==> config.mk <==
export PLATFORM = ihp-sg13g2
export DESIGN_NAME = keep_one_in_n_unzip
export DESIGN_NICKNAME = d
export VERILOG_FILES = /design/src/rtl/keep_one_in_n_unzip.sv
export SDC_FILE = /design/constraint.sdc
export NUM_CORES = 1
export LEC_CHECK = 0
export ABC_AREA = 1
export BUFFER_PORTS_ARGS = -buffer_cell sg13g2_buf_2
export CORE_MARGIN = 35
export CORE_UTILIZATION = 48
export DETAILED_ROUTE_END_ITERATION = 8
export PLACE_DENSITY = 0.86
export SYNTH_ARGS = -nofsm -noshare
export SYNTH_HDL_FRONTEND = slang
export SYNTH_SLANG_ARGS = --single-unit
==> constraint.sdc <==
create_clock -name clk -period 0.91 [get_ports clk]
set_input_delay 0.0455 -clock clk [delete_from_list [all_inputs] [get_ports clk]]
set_output_delay 0.0455 -clock clk [all_outputs]
set_load 0.01 [all_outputs]
==> src/rtl/keep_one_in_n_unzip.sv <==
// keep_one_in_n_unzip
//   Receive-side inverse of the 8-bit IQ packer. Each input word carries four
//   8-bit symbols (high nibble I, low nibble Q, each {sign, mag[2:0]}). Every
//   accepted word is expanded into four sc16 IQ samples {I16, Q16}, emitted in
//   the packer's order: bytes [23:16], [31:24], [7:0], [15:8].
//
// Parameters
//   WIDTH     AXI-Stream data width, in and out (only 32 is supported).
//   MID_RISE  Fill for the dropped low bits: 0 -> 9'h000, 1 -> 9'h100.
//
// Ports
//   clk       clock
//   reset     synchronous, active-high reset
//   i_tdata   packed word, four 8-bit symbols
//   i_tlast   last packed word of the packet
//   i_tvalid  input valid
//   i_tready  input ready (only when empty, or on the final beat of a word)
//   o_tdata   expanded sample {I16, Q16}
//   o_tlast   last sample of the packet (beat3 of a word tagged i_tlast)
//   o_tvalid  output valid
//   o_tready  output ready
module keep_one_in_n_unzip #(
   parameter int WIDTH    = 32,
   parameter bit MID_RISE = 1'b0
) (
   input  logic             clk,
   input  logic             reset,
   input  logic [WIDTH-1:0] i_tdata,
   input  logic             i_tlast,
   input  logic             i_tvalid,
   output logic             i_tready,
   output logic [WIDTH-1:0] o_tdata,
   output logic             o_tlast,
   output logic             o_tvalid,
   input  logic             o_tready
);

   typedef enum logic {
      EMPTY = 1'b0,
      EMIT  = 1'b1
   } state_t;

   localparam logic [8:0] FILL9 = MID_RISE ? 9'h100 : 9'h000;

   state_t           state_q, state_d;
   logic [1:0]       cnt_q, cnt_d;
   logic [WIDTH-1:0] word_q, word_d;
   logic             last_q, last_d;
   logic             last_beat;
   logic [7:0]       sym;

   // Sign-extend the 3-bit magnitude field into the top of a 16-bit sample.
   function automatic logic [15:0] expand(input logic [3:0] n);
      return {{4{n[3]}}, n[2:0], FILL9};
   endfunction

   assign last_beat = (cnt_q == 2'd3);

   // NOTE: every signal assigned in this always_comb gets a default first, so
   // no path through the case can leave a value unassigned and infer a latch.
   always_comb begin
      state_d  = state_q;
      cnt_d    = cnt_q;
      word_d   = word_q;
      last_d   = last_q;
      i_tready = (state_q == EMPTY) | (o_tready & last_beat);

      unique case (state_q)
         EMPTY: begin
            if (i_tvalid) begin
               state_d = EMIT;
               cnt_d   = 2'd0;
               word_d  = i_tdata;
               last_d  = i_tlast;
            end
         end
         EMIT: begin
            if (o_tready) begin
               if (!last_beat) begin
                  cnt_d = cnt_q + 2'd1;
               end else if (i_tvalid) begin
                  // Reload on the final beat so a continuous stream has no bubble.
                  cnt_d  = 2'd0;
                  word_d = i_tdata;
                  last_d = i_tlast;
               end else begin
                  state_d = EMPTY;
               end
            end
         end
         default: state_d = EMPTY;
      endcase
   end

   // NOTE: sequential state uses non-blocking assignments so every register
   // samples the pre-edge values, independent of statement order.
   always_ff @(posedge clk) begin
      if (reset) begin
         state_q <= EMPTY;
         cnt_q   <= 2'd0;
         word_q  <= '0;
         last_q  <= 1'b0;
      end else begin
         state_q <= state_d;
         cnt_q   <= cnt_d;
         word_q  <= word_d;
         last_q  <= last_d;
      end
   end

   always_comb begin
      sym = 8'h00;
      unique case (cnt_q)
         2'd0: sym = word_q[23:16];
         2'd1: sym = word_q[31:24];
         2'd2: sym = word_q[7:0];
         2'd3: sym = word_q[15:8];
         default: sym = 8'h00;
      endcase
   end

   assign o_tvalid = (state_q == EMIT);
   assign o_tlast  = o_tvalid & last_q & last_beat;
   // Gate with valid so the idle output is zero even when FILL9 is non-zero.
   assign o_tdata  = o_tvalid ? {expand(sym[7:4]), expand(sym[3:0])} : '0;

endmodule

Word-level counts from Yosys, hierarchy flattened
Cells that the tools add are included.
- RAM bits: 0
- bits in latches: 0
- register bits after elaboration: 36
- memory bits (read-only): 0
- memories kept: 0
- output and inout bits: 35
- bits of input ports: 37
- logic and storage cells: 35
- equal/unequal tests: 5
- shift-type cells: 0
- reduce and logical (&&, ||, !) cells: 2
- divide/modulo/power cells: 0
- add/sub/neg operators: 1
- bitwise operators: 5
- $mul: 0
- muxes and demuxes: 18
- order comparisons: 0
- operator list (operator ; number):
    32-bit 2-to-1 mux ; 4
    32-bit one-hot mux with 2 select lines ; 1
    8-bit one-hot mux with 4 select lines ; 1
    1-bit 2-to-1 mux ; 6
    2-bit 2-to-1 mux ; 3
    2-bit == test, second input constant ; 2
    1-bit one-hot mux with 2 select lines ; 2
    2-bit one-hot mux with 2 select lines ; 1
    1-bit AND ; 3
    2-bit by 1-bit adder with 2-bit output, second input constant ; 1
    2-bit by 1-bit == test with 1-bit output, second input constant ; 1
    2-bit logical NOT ; 1
    2-bit by 1-bit inequality test with 1-bit output, second input constant ; 1
    2-bit inequality test, second input constant ; 1
    2-bit AND reduction ; 1
    1-bit NOT ; 1
    1-bit bitwise OR ; 1

Logic depth before layout (Yosys ltp)
Gate-level depths: netlist (run 1).
- word-level depth: 4
- mapped depth: 7
- depth with buffers taken out: 6

Worst setup path before layout (run 1)
OpenSTA, ideal clock, no wires.
- path kind: register -> output
- start point: register cnt_q[0]
- end point: output port o_tdata[13]
- cell stages (with the launch flop): 7
- path slack: 0.027 ns
- data arrival time: 0.838 ns
- buffers on the path: 1
- cell sequence: dfrbpq_1 > nor2_1 > nand2_1 > o21ai_1 > nor2_1 > nor2_1 > buf_1
- cells in the longest elaborated chain, start to end: 3
- elaborated cells between the ends (all ways): 6
- RTL lines (item ; line ; source):
    start: declaration ; 46 ; logic [1:0] cnt_q, cnt_d;
    start signal: assignment ; 105 ; cnt_q <= cnt_d;
    2-bit == test (tied with other cells) ; 113 ; unique case (cnt_q)
    8-bit one-hot mux with 4 select lines (*) ; 113 ;
    32-bit 2-to-1 mux (*) ; 125 ; assign o_tdata = o_tvalid ? {expand(sym[7:4]), expand(sym[3:0])} : '0;
    end: declaration ; 32 ; output logic [WIDTH-1:0] o_tdata,
Every way passes the cells marked *; elsewhere a longest branch is shown, timed or not.

Final worst setup path (run 1)
- start point: register cnt_q[0]
- end point: output port o_tdata[9]
Same word-level chain as after synthesis.

==> results of run 1 <==
## routing by layer
layer,wire length [um],up-vias
Metal3,3910,63
Metal4,386,2
Metal1,-,1202
Metal5,4,-
Metal2,5820,911
## what timing repair did
item | in CTS | in global routing
endpoints found under the setup margin | 45 | 49
hold endpoints to repair | 2 | 0
hold buffers | 1 | 0
setup buffers | 4 | 13
pin swaps | 6 | 18
gates resized for setup | 25 | 45
## report_power, final
group	switching [mW]	internal [mW]
logic	0.333	0.359
clock network	0.386	0.375
registers	0.0339	2.29
total	0.754	3.02
## cells in the final DEF (no fill, tap or decap)
cell / Yosys / final
a21oi_1: 6 / 4
a21oi_2: 1 / 3
buf_1: 33 / 25
buf_16: 0 / 1
buf_2: 3 / 63
buf_4: 2 / 10
buf_8: 0 / 14
dfrbpq_1: 36 / 33
dfrbpq_2: 0 / 3
dlygate4sd3_1: 0 / 1
inv_1: 55 / 56
inv_2: 0 / 2
inv_4: 0 / 1
nand2_1: 69 / 56
nand2_2: 1 / 14
nand2b_1: 18 / 18
nand3_1: 33 / 33
nor2_1: 20 / 15
nor2_2: 0 / 5
nor2b_1: 33 / 28
nor2b_2: 0 / 5
nor3_2: 0 / 1
o21ai_1: 17 / 17
tiehi: 1 / 36
tielo: 1 / 18
## worst max-delay path: cells and delay by family, from the launching register on
family                 cells  cell delay [ns]
and+or+nand+nor            4             0.28
buffers and inverters      3             0.30
AOI/OAI and AO/OA          1             0.06
DFF                        1             0.21
## sequential cells by signal, summed over array words and instances (netlist names)
| signal | count |
|---|---|
| cnt_q | 2 |
| last_q | 1 |
| word_q | 32 |
| o_tvalid | 1 |
## final cells by class
class / instances / area, um^2
clock buffer: 9 / 131
multi-input combinational: 199 / 1750
clock inverter: 4 / 21.8
inverter: 55 / 308
fill: 409 / 2400
tie: 54 / 392
timing repair buffer: 105 / 1160
sequential: 36 / 1770
## logic make-up after synthesis
| group | after synthesis | synth area share (%) |
|---|---|---|
| other | 2 | 0.361 |
| flip-flops | 36 | 43.8 |
| buffers and inverters | 93 | 14.8 |
| AO/OA/AOI/OAI | 24 | 5.55 |
| AND/OR/NAND/NOR | 175 | 35.5 |
## stage by stage
| step | util [%] | std cells | TNS, ns | total power [mW] | hold slack (ns) |
|---|---|---|---|---|---|
| floorplan | - | 382 | 0 | 2.71 | 0.0982 |
| global placement | 61.7 | 433 | -0.107 | 2.87 | 0.181 |
| detailed placement | 61.7 | 433 | -1.60 | 2.89 | 0.186 |
| CTS | 65.4 | 451 | -2.51 | 3.68 | 0.0487 |
| global route | 69.8 | 462 | -7.11 | 3.92 | 0.0435 |
| finish | 69.8 | 462 | -4.26 | 3.78 | 0.0607 |
## final timing paths
kind / endpoint / slack (ns) / cells past startpoint
worst max-delay path: o_tdata[9] / -0.23 / 8
worst min-delay path: o_tvalid / 0.06 / 4
worst max register to register: word_q[2] / -0.10 / 8
worst min register to register: word_q[17] / 0.36 / 2
==> run metrics, run 1 <==
first-pass GRT wire length about 14000 um; maxcap violations 0; largest net degree at the start of global routing 9; critical path type flop to output pin; netlist area before placement slightly above 4000 um^2; post-route worst setup slack -0.232 ns; Clock Skews between 0.003 and 0.004 ns; count of routing violations after the opening detailed-route iteration between 100 and 150; Final Critical Period ~1.1 ns; synthesis warning total 1; worst skew pair latency between 0.2 and 0.25 ns; GR Metal3 Demand/Resource under 10%; Total GRT Usage under 10%; failing checks negative setup slack; mean area per synthesized cell 12.2 um^2; HP Start o_tready; Critical Path Slowest Stage Cell dfrbpq_2; launch point of the worst path cnt_q[0]; TritonCTS clock tree built; initial antenna violation count 0; launching element type of the critical path flop; post-synth top area share between 40% and 50%; die area 26100 um^2; max-fanout violation count 0; layout overhead on the synthesized area 37.5%; # DRC 0; fraction of final layout cells with drive strength greater than 1 a little over a quarter; Post-layout nets slightly below 500; number of unique standard cell types used by synthesis 17; Metal4 Usage GRT 0%; power density over the cells 682 nW/um^2; maximum clock insertion buffer count 2; total clock sinks 36; number of hold violations in the final report 0; total clock buffers created by CTS 9; Metal2 usage in global routing a little over an eighth; overall via count from detail_route 2178; Pre-antenna DRT Iters 4; worst min-delay path category input port to flop; largest stage delay on the critical path between 0.2 and 0.25 ns; effective utilization at floorplan between 50% and 60%; source of the worst register-to-register timing path cnt_q[1]; number of antenna-violating nets in the routed design 0; setup slack at placement -0.104 ns; Worst IR Drop VDD between 10 and 15 mV; post-synth top area cell dfrbpq_1; relative max-transition margin approximately 94%; Leak Pwr 184 nW; slew at the pin closest to its max-slew limit between 0.1 and 0.15 ns; HPWL reported at the end of detailed placement a little under 8000 um; Die Width around 160 um; Placeable Area roughly 7900 um^2; peak clock frequency supported by timing around 880 MHz; final std cell area, no fill 5530 um^2; Remaining Overflow, GRT 0; run status complete, but fails checks; final worst path period share 125%; flip-flop cell with the highest count after synthesis dfrbpq_1; Most Used Layer, Global Route Metal2; CTS root buffer buf_4; Vert. Die Dim roughly 160 um; data required time at the worst endpoint around 0.86 ns; cell with the most instances after synthesis nand2_1; critical path arrival between 1 and 1.5 ns; post-detailed-route wirelength per cell roughly 22 um; routability cong. ~0.52; main area contributors after synthesis dfrbpq_1, nand2_1, inv_1; max-slew violations 0; unrepaired setup endpoints after global routing yes; vias in the first global route 2041; Post-synth top cells nand2_1, inv_1, dfrbpq_1; # diodes 0; final count of negative-setup-slack endpoints 44; port bufs 53; DRT Wirelength ~10000 um; area of placed instances 4890 um^2; Seq cells post-synth 36; crit-path cells buf_1 > nor2_2 > buf_2 > nand2_2 > o21ai_1 > nor2_1 > nor2_1 > buf_2; type of destination of the critical path output pin; average vias per placed instance 4.71; I/O pin count 72; sequential element share of the synthesized area 43.8%; count of H-tree levels built during CTS 3; clock slew seen by the registers of the worst setup and hold paths ~0.040 ns; count of inserted tapcells 0; Placement Rows 23; Critical Path Fanout Max 5; Synth Instances 330
Note: power is estimated with default switching activity, not from simulation.
==> run 2: changes to the inputs <==
Settings changed: RECOVER_POWER from default to 50.
==> run 2 against run 1 <==
Effect of this change: the run still ends with negative setup slack unresolved; design area shrank 0.33%; via count unchanged; cell count did not move; clock power barely moved; critical path type unchanged; largest cell class unchanged.
==> run metrics, run 2 (synthesis results as in run 1) <==
Final Critical Period 1.14 ns (about the same); total clock sinks 36 (unchanged); registers with the most flip-flops word_q x32, cnt_q x2 (unchanged); Critical Path Fanout Max 5 (unchanged); launching element type of the critical path flop (unchanged); Placement Rows 23 (unchanged); critical path arrival 1.10 ns (about the same); failing checks negative setup slack (unchanged); number of flip-flops in the largest register 32 (unchanged); # DRC 0 (unchanged); average vias per placed instance 4.71 (unchanged); register with the most flip-flops word_q (unchanged); final count of negative-setup-slack endpoints 47 (was 44); Remaining Overflow, GRT 0 (unchanged); type of destination of the critical path output pin (unchanged); final hold slack 0.0603 ns (was 0.0607 ns); power density over the cells 684 nW/um^2 (was 682 nW/um^2); TritonCTS clock tree built (unchanged); layout overhead on the synthesized area 37.1% (was 37.5%); clock slew seen by the registers of the worst setup and hold paths 0.04 ns (about the same); overall via count from detail_route 2178 (unchanged); I/O pin count 72 (unchanged); max-slew violations 0 (unchanged); Clock Skews 0.00370 ns (was 0.00372 ns); Leak Pwr 184 nW (about the same); first-pass GRT wire length 13900 um (unchanged); die area 26100 um^2 (unchanged); commonest cells after routing, fill and taps aside buf_2, inv_1, nand2_1 (unchanged); data required time at the worst endpoint 0.86 ns (about the same); vias in the first global route 2041 (unchanged); DRT Wirelength 10100 um (about the same); critical path type flop to output pin (unchanged); fraction of final layout cells with drive strength greater than 1 26.0% (was 26.4%); Pre-antenna DRT Iters 4 (unchanged); maximum clock insertion buffer count 2 (unchanged); number of hold violations in the final report 0 (unchanged); Placeable Area 7930 um^2 (unchanged); # diodes 0 (unchanged); initial antenna violation count 0 (unchanged); Routed Metal4 length 365 um (was 386 um); unrepaired setup endpoints after global routing yes (unchanged); routed length on Metal2 5830 um (was 5820 um); worst skew pair latency 0.23 ns (about the same); port bufs 53 (unchanged); Metal3 wire len 3900 um (was 3910 um); count of H-tree levels built during CTS 3 (unchanged); relative max-transition margin 94.3% (unchanged); peak clock frequency supported by timing 874 MHz (was 876 MHz); slew at the pin closest to its max-slew limit 0.143 ns (about the same); post-route worst setup slack -0.234 ns (was -0.232 ns); count of inserted tapcells 0 (unchanged); Vert. Die Dim 162 um (unchanged); number of antenna-violating nets in the routed design 0 (unchanged); routability cong. 0.524 (unchanged); most common library cell in the layout ignoring fill and taps buf_2 (unchanged); largest net degree at the start of global routing 9 (unchanged); Die Width 162 um (unchanged); effective utilization at floorplan 50.8% (unchanged); HPWL reported at the end of detailed placement 7920 um (unchanged); run status complete, but fails checks (unchanged); CTS root buffer buf_4 (unchanged); maxcap violations 0 (unchanged); Total GRT Usage 4.94% (unchanged); max-fanout violation count 0 (unchanged); Worst IR Drop VDD 10.1 mV (was 10.0 mV); post-detailed-route wirelength per cell 21.9 um (about the same); count of routing violations after the opening detailed-route iteration 107 (was 115); Post-layout nets 497 (unchanged); share of the core filled with cells in the final layout 69.6% (was 69.8%); total clock buffers created by CTS 9 (unchanged); final worst path period share 126% (was 125%); worst min-delay path category input port to flop (unchanged)
[run 2: cell types whose count changed in the layout (fill, tap and decap cells not counted)]
| cell | previous run | this run |
|---|---|---|
| buf_8 | 14 | 13 |
| dfrbpq_2 | 3 | 2 |
| buf_1 | 25 | 26 |
| dfrbpq_1 | 33 | 34 |
[run 2: final cells by class]
| type | count | area (um^2) |
|---|---|---|
| Clock inverter | 4 | 21.8 |
| Fill cell | 412 | 2410 |
| Sequential cell | 36 | 1770 |
| Clock buffer | 9 | 131 |
| Timing Repair Buffer | 105 | 1140 |
| Tie cell | 54 | 392 |
| Inverter | 55 | 308 |
| Multi-Input combinational cell | 199 | 1750 |
[run 2: worst max-delay path: stages (launching register included)]
cell and delay (ns):
dfrbpq_2 0.21, buf_1 0.09, nor2_2 0.07, buf_2 0.12, nand2_2 0.05, o21ai_1 0.06, nor2_1 0.09, nor2_1 0.08
buf_2 0.10
[run 2: through the flow]
| stage | cells | cell area (um^2) | TNS (ns) | setup WS, ns | power [mW] |
|---|---|---|---|---|---|
| 2_1_floorplan | 382 | 4400 | 0 | 0.0266 | 2.71 |
| 3_3_place_gp | 433 | 4890 | -0.107 | -0.0309 | 2.87 |
| 3_5_place_dp | 433 | 4890 | -1.60 | -0.104 | 2.89 |
| 4_1_cts | 451 | 5180 | -2.51 | -0.216 | 3.68 |
| 5_1_grt | 462 | 5520 | -7.35 | -0.305 | 3.91 |
| 6_report | 462 | 5520 | -4.28 | -0.234 | 3.77 |
[run 2: layer usage]
metal	part of all wire [%]	GRT usage (%)	vias to the layer above
Metal1	-	-	1201
Metal2	58	13.4	913
Metal3	39	7.07	62
Metal4	3.6	0	2
Metal5	0.040	0	-
[run 2: report_power, final]
| group | internal, mW | switching [mW] |
|---|---|---|
| Combinational | 0.354 | 0.333 |
| Sequential | 2.29 | 0.0337 |
| Clock | 0.375 | 0.390 |
| Total | 3.02 | 0.757 |
[run 2: worst paths after layout]
check,end,slack [ns],start,cells after the start
setup / recovery,o_tdata[9],-0.23,cnt_q[0],8
hold / removal,o_tvalid,0.06,o_tready,4
setup reg to reg,word_q[2],-0.10,cnt_q[0],8
hold reg to reg,word_q[17],0.36,word_q[17],2
[run 2: timing repair]
action | 4_1_cts | 5_1_grt
setup buffers | 4 | 13
pin swaps | 6 | 18
hold endpoints to repair | 2 | 0
hold buffers | 1 | 0
gates resized for setup | 25 | 45
endpoints found under the setup margin | 45 | 49
==> run 3: changes to the inputs <==
Settings changed: RECOVER_POWER 50 to default, REMOVE_ABC_BUFFERS from default to 1.
==> run 3 against run 2 <==
Effect of this change: the run still ends with negative setup slack unresolved; cell count decreased by 1.5%; setup slack improved by 0.0018 ns; highest routed layer is now Metal4; design area increased by 1.7%; critical path type unchanged; combinational power increased by 6.1%; clock-buffer cell count unchanged.
==> run metrics, run 3 (synthesis results as in run 1) <==
effective utilization at floorplan 50.8% (unchanged); routability cong. 0.501 (was 0.524); count of inserted tapcells 0 (unchanged); post-detailed-route wirelength per cell 22.6 um (was 21.9 um); max-fanout violation count 0 (unchanged); maximum clock insertion buffer count 2 (unchanged); total clock buffers created by CTS 9 (unchanged); Metal3 wire len 3820 um (was 3900 um); peak clock frequency supported by timing 876 MHz (was 874 MHz); number of antenna-violating nets in the routed design 0 (unchanged); I/O pin count 72 (unchanged); Clock Skews 0.00513 ns (was 0.00370 ns); Remaining Overflow, GRT 0 (unchanged); worst min-delay path category input port to flop (unchanged); layout overhead on the synthesized area 39.4% (was 37.1%); Sw Share 19.7% (was 20.1%); crit-path cells buf_1 > nand2_2 > buf_4 > buf_1 > o21ai_1 > nor2_1 > nor2_1 > buf_2 (was buf_1 > nor2_2 > buf_2 > nand2_2 > o21ai_1 > nor2_1 > nor2_1 > buf_2); Worst IR Drop VDD 5.65 mV (was 10.1 mV); placed instance count 430 (was 433); sequential group share of total power 61.4% (was 61.5%); clock slew seen by the registers of the worst setup and hold paths 0.04 ns (about the same); clock network fraction of total power 19.4% (was 20.3%); commonest cells after routing, fill and taps aside inv_1, buf_2, nand2_1 (was buf_2, inv_1, nand2_1); count of routing violations after the opening detailed-route iteration 140 (was 107); Vert. Die Dim 162 um (unchanged); P_sw 0.746 mW (was 0.757 mW); critical path arrival 1.10 ns (about the same); Placeable Area 7930 um^2 (unchanged); area of placed instances 4870 um^2 (was 4890 um^2); post-route worst setup slack -0.232 ns (was -0.234 ns); TritonCTS clock tree built (unchanged); setup slack at placement -0.0659 ns (was -0.104 ns); total clock sinks 36 (unchanged); Critical Path Slowest Stage Cell dfrbpq_2 (unchanged); Routed Metal4 length 623 um (was 365 um); maxcap violations 0 (unchanged); fraction of final layout cells with drive strength greater than 1 28.6% (was 26.0%); initial antenna violation count 0 (unchanged); Placement Rows 23 (unchanged); vias in the first global route 2090 (was 2041); failing checks negative setup slack (unchanged); filler instances 369 (was 412); registers with the most flip-flops word_q x32, cnt_q x2 (unchanged); relative max-transition margin 94.0% (was 94.3%); die area 26100 um^2 (unchanged); Critical Path Fanout Max 5 (unchanged); routed length on Metal2 5840 um (was 5830 um); data required time at the worst endpoint 0.86 ns (about the same); # DRC 0 (unchanged); final std cell area, no fill 5610 um^2 (was 5520 um^2); number of hold violations in the final report 0 (unchanged); count of H-tree levels built during CTS 3 (unchanged); final worst path period share 125% (was 126%); final count of negative-setup-slack endpoints 48 (was 47); largest net degree at the start of global routing 9 (unchanged); instance count along the most critical hold path 5 (was 4); average vias per placed instance 4.84 (was 4.71); port bufs 53 (unchanged); first-pass GRT wire length 14000 um (was 13900 um); Int Pwr 3.04 mW (was 3.02 mW); number of standard cells in the layout, taps in and fillers out 455 (was 462); Final Critical Period 1.14 ns (about the same); Post-layout nets 490 (was 497); CTS root buffer buf_4 (unchanged); power density over the cells 676 nW/um^2 (was 684 nW/um^2); launching element type of the critical path flop (unchanged); type of destination of the critical path output pin (unchanged); Leak Pwr 188 nW (was 184 nW); HPWL reported at the end of detailed placement 8010 um (was 7920 um); slew at the pin closest to its max-slew limit 0.152 ns (was 0.143 ns); number of cells on the worst reg-to-reg path 8 (unchanged); critical path type flop to output pin (unchanged); register with the most flip-flops word_q (unchanged); relative contribution of combinational cells to total power 19.2% (was 18.2%); max-slew violations 0 (unchanged); Pre-antenna DRT Iters 4 (unchanged); unrepaired setup endpoints after global routing yes (unchanged); number of flip-flops in the largest register 32 (unchanged); Die Width 162 um (unchanged); DRT Wirelength 10300 um (was 10100 um); run status complete, but fails checks (unchanged); worst skew pair latency 0.22 ns (was 0.23 ns); overall via count from detail_route 2200 (was 2178); Total GRT Usage 4.83% (was 4.94%); # diodes 0 (unchanged); largest stage delay on the critical path 0.22 ns (was 0.21 ns)
run 3: power groups by stage:
stage,Sequential (mW),Combinational [mW],Clock (mW)
2_1_floorplan,2.33,0.341,0
3_3_place_gp,2.34,0.533,0
3_5_place_dp,2.34,0.546,0
4_1_cts,2.32,0.588,0.754
5_1_grt,2.33,0.794,0.832
6_report,2.33,0.729,0.735
run 3: repair_timing:
| action | CTS | global route |
|---|---|---|
| hold buffers | 1 | 0 |
| setup buffers | 6 | 5 |
| hold endpoints to repair | 2 | 0 |
| endpoints found under the setup margin | 48 | 50 |
| pin swaps | 8 | 7 |
| cloned | 0 | 0 |
| gates resized for setup | 32 | 47 |
run 3: final timing paths:
path	start	end	slack [ns]
hold reg to reg	word_q[16]	word_q[16]	0.36
setup / recovery	cnt_q[0]	o_tdata[25]	-0.23
setup reg to reg	cnt_q[1]	word_q[20]	-0.12
hold / removal	i_tdata[18]	word_q[18]	0.08
run 3: layout make-up:
| type | count | area (um^2) | share of cell area, % |
|---|---|---|---|
| repair buffers | 98 | 1180 | 21.1 |
| multi-input cells | 199 | 1810 | 32.2 |
| tie cells | 54 | 392 | 6.99 |
| flip-flops and latches | 36 | 1770 | 31.5 |
| inverters | 55 | 305 | 5.44 |
| clock buffers | 9 | 131 | 2.33 |
| clock inverters | 4 | 21.8 | 0.388 |
run 3: critical path, delay by kind of cell (launching register included):
| family | cells | cell delay (ns) |
|---|---|---|
| buf+inv | 4 | 0.36 |
| flops | 1 | 0.22 |
| simple gates | 3 | 0.20 |
| compound gates | 1 | 0.09 |
run 3: per-layer routing:
layer / vias up / part of all wire, % / global-route usage, %
Metal1: 1189 / - / -
Metal2: 937 / 57 / 13.4
Metal4: 0 / 6.1 / 0
Metal5: - / 0 / 0
Metal3: 74 / 37 / 6.62
run 3: through the flow:
stage          TNS [ns]  total power, mW  hold WS [ns]  util (%)
3_3_place_gp     -0.107             2.87         0.181      61.5
2_1_floorplan    -22.94             2.67        0.0982         -
5_1_grt           -8.71             3.96        0.0646      70.7
6_report          -5.84             3.79        0.0818      70.7
4_1_cts           -1.88             3.67        0.0595      66.1
3_5_place_dp      -1.01             2.89         0.183      61.5
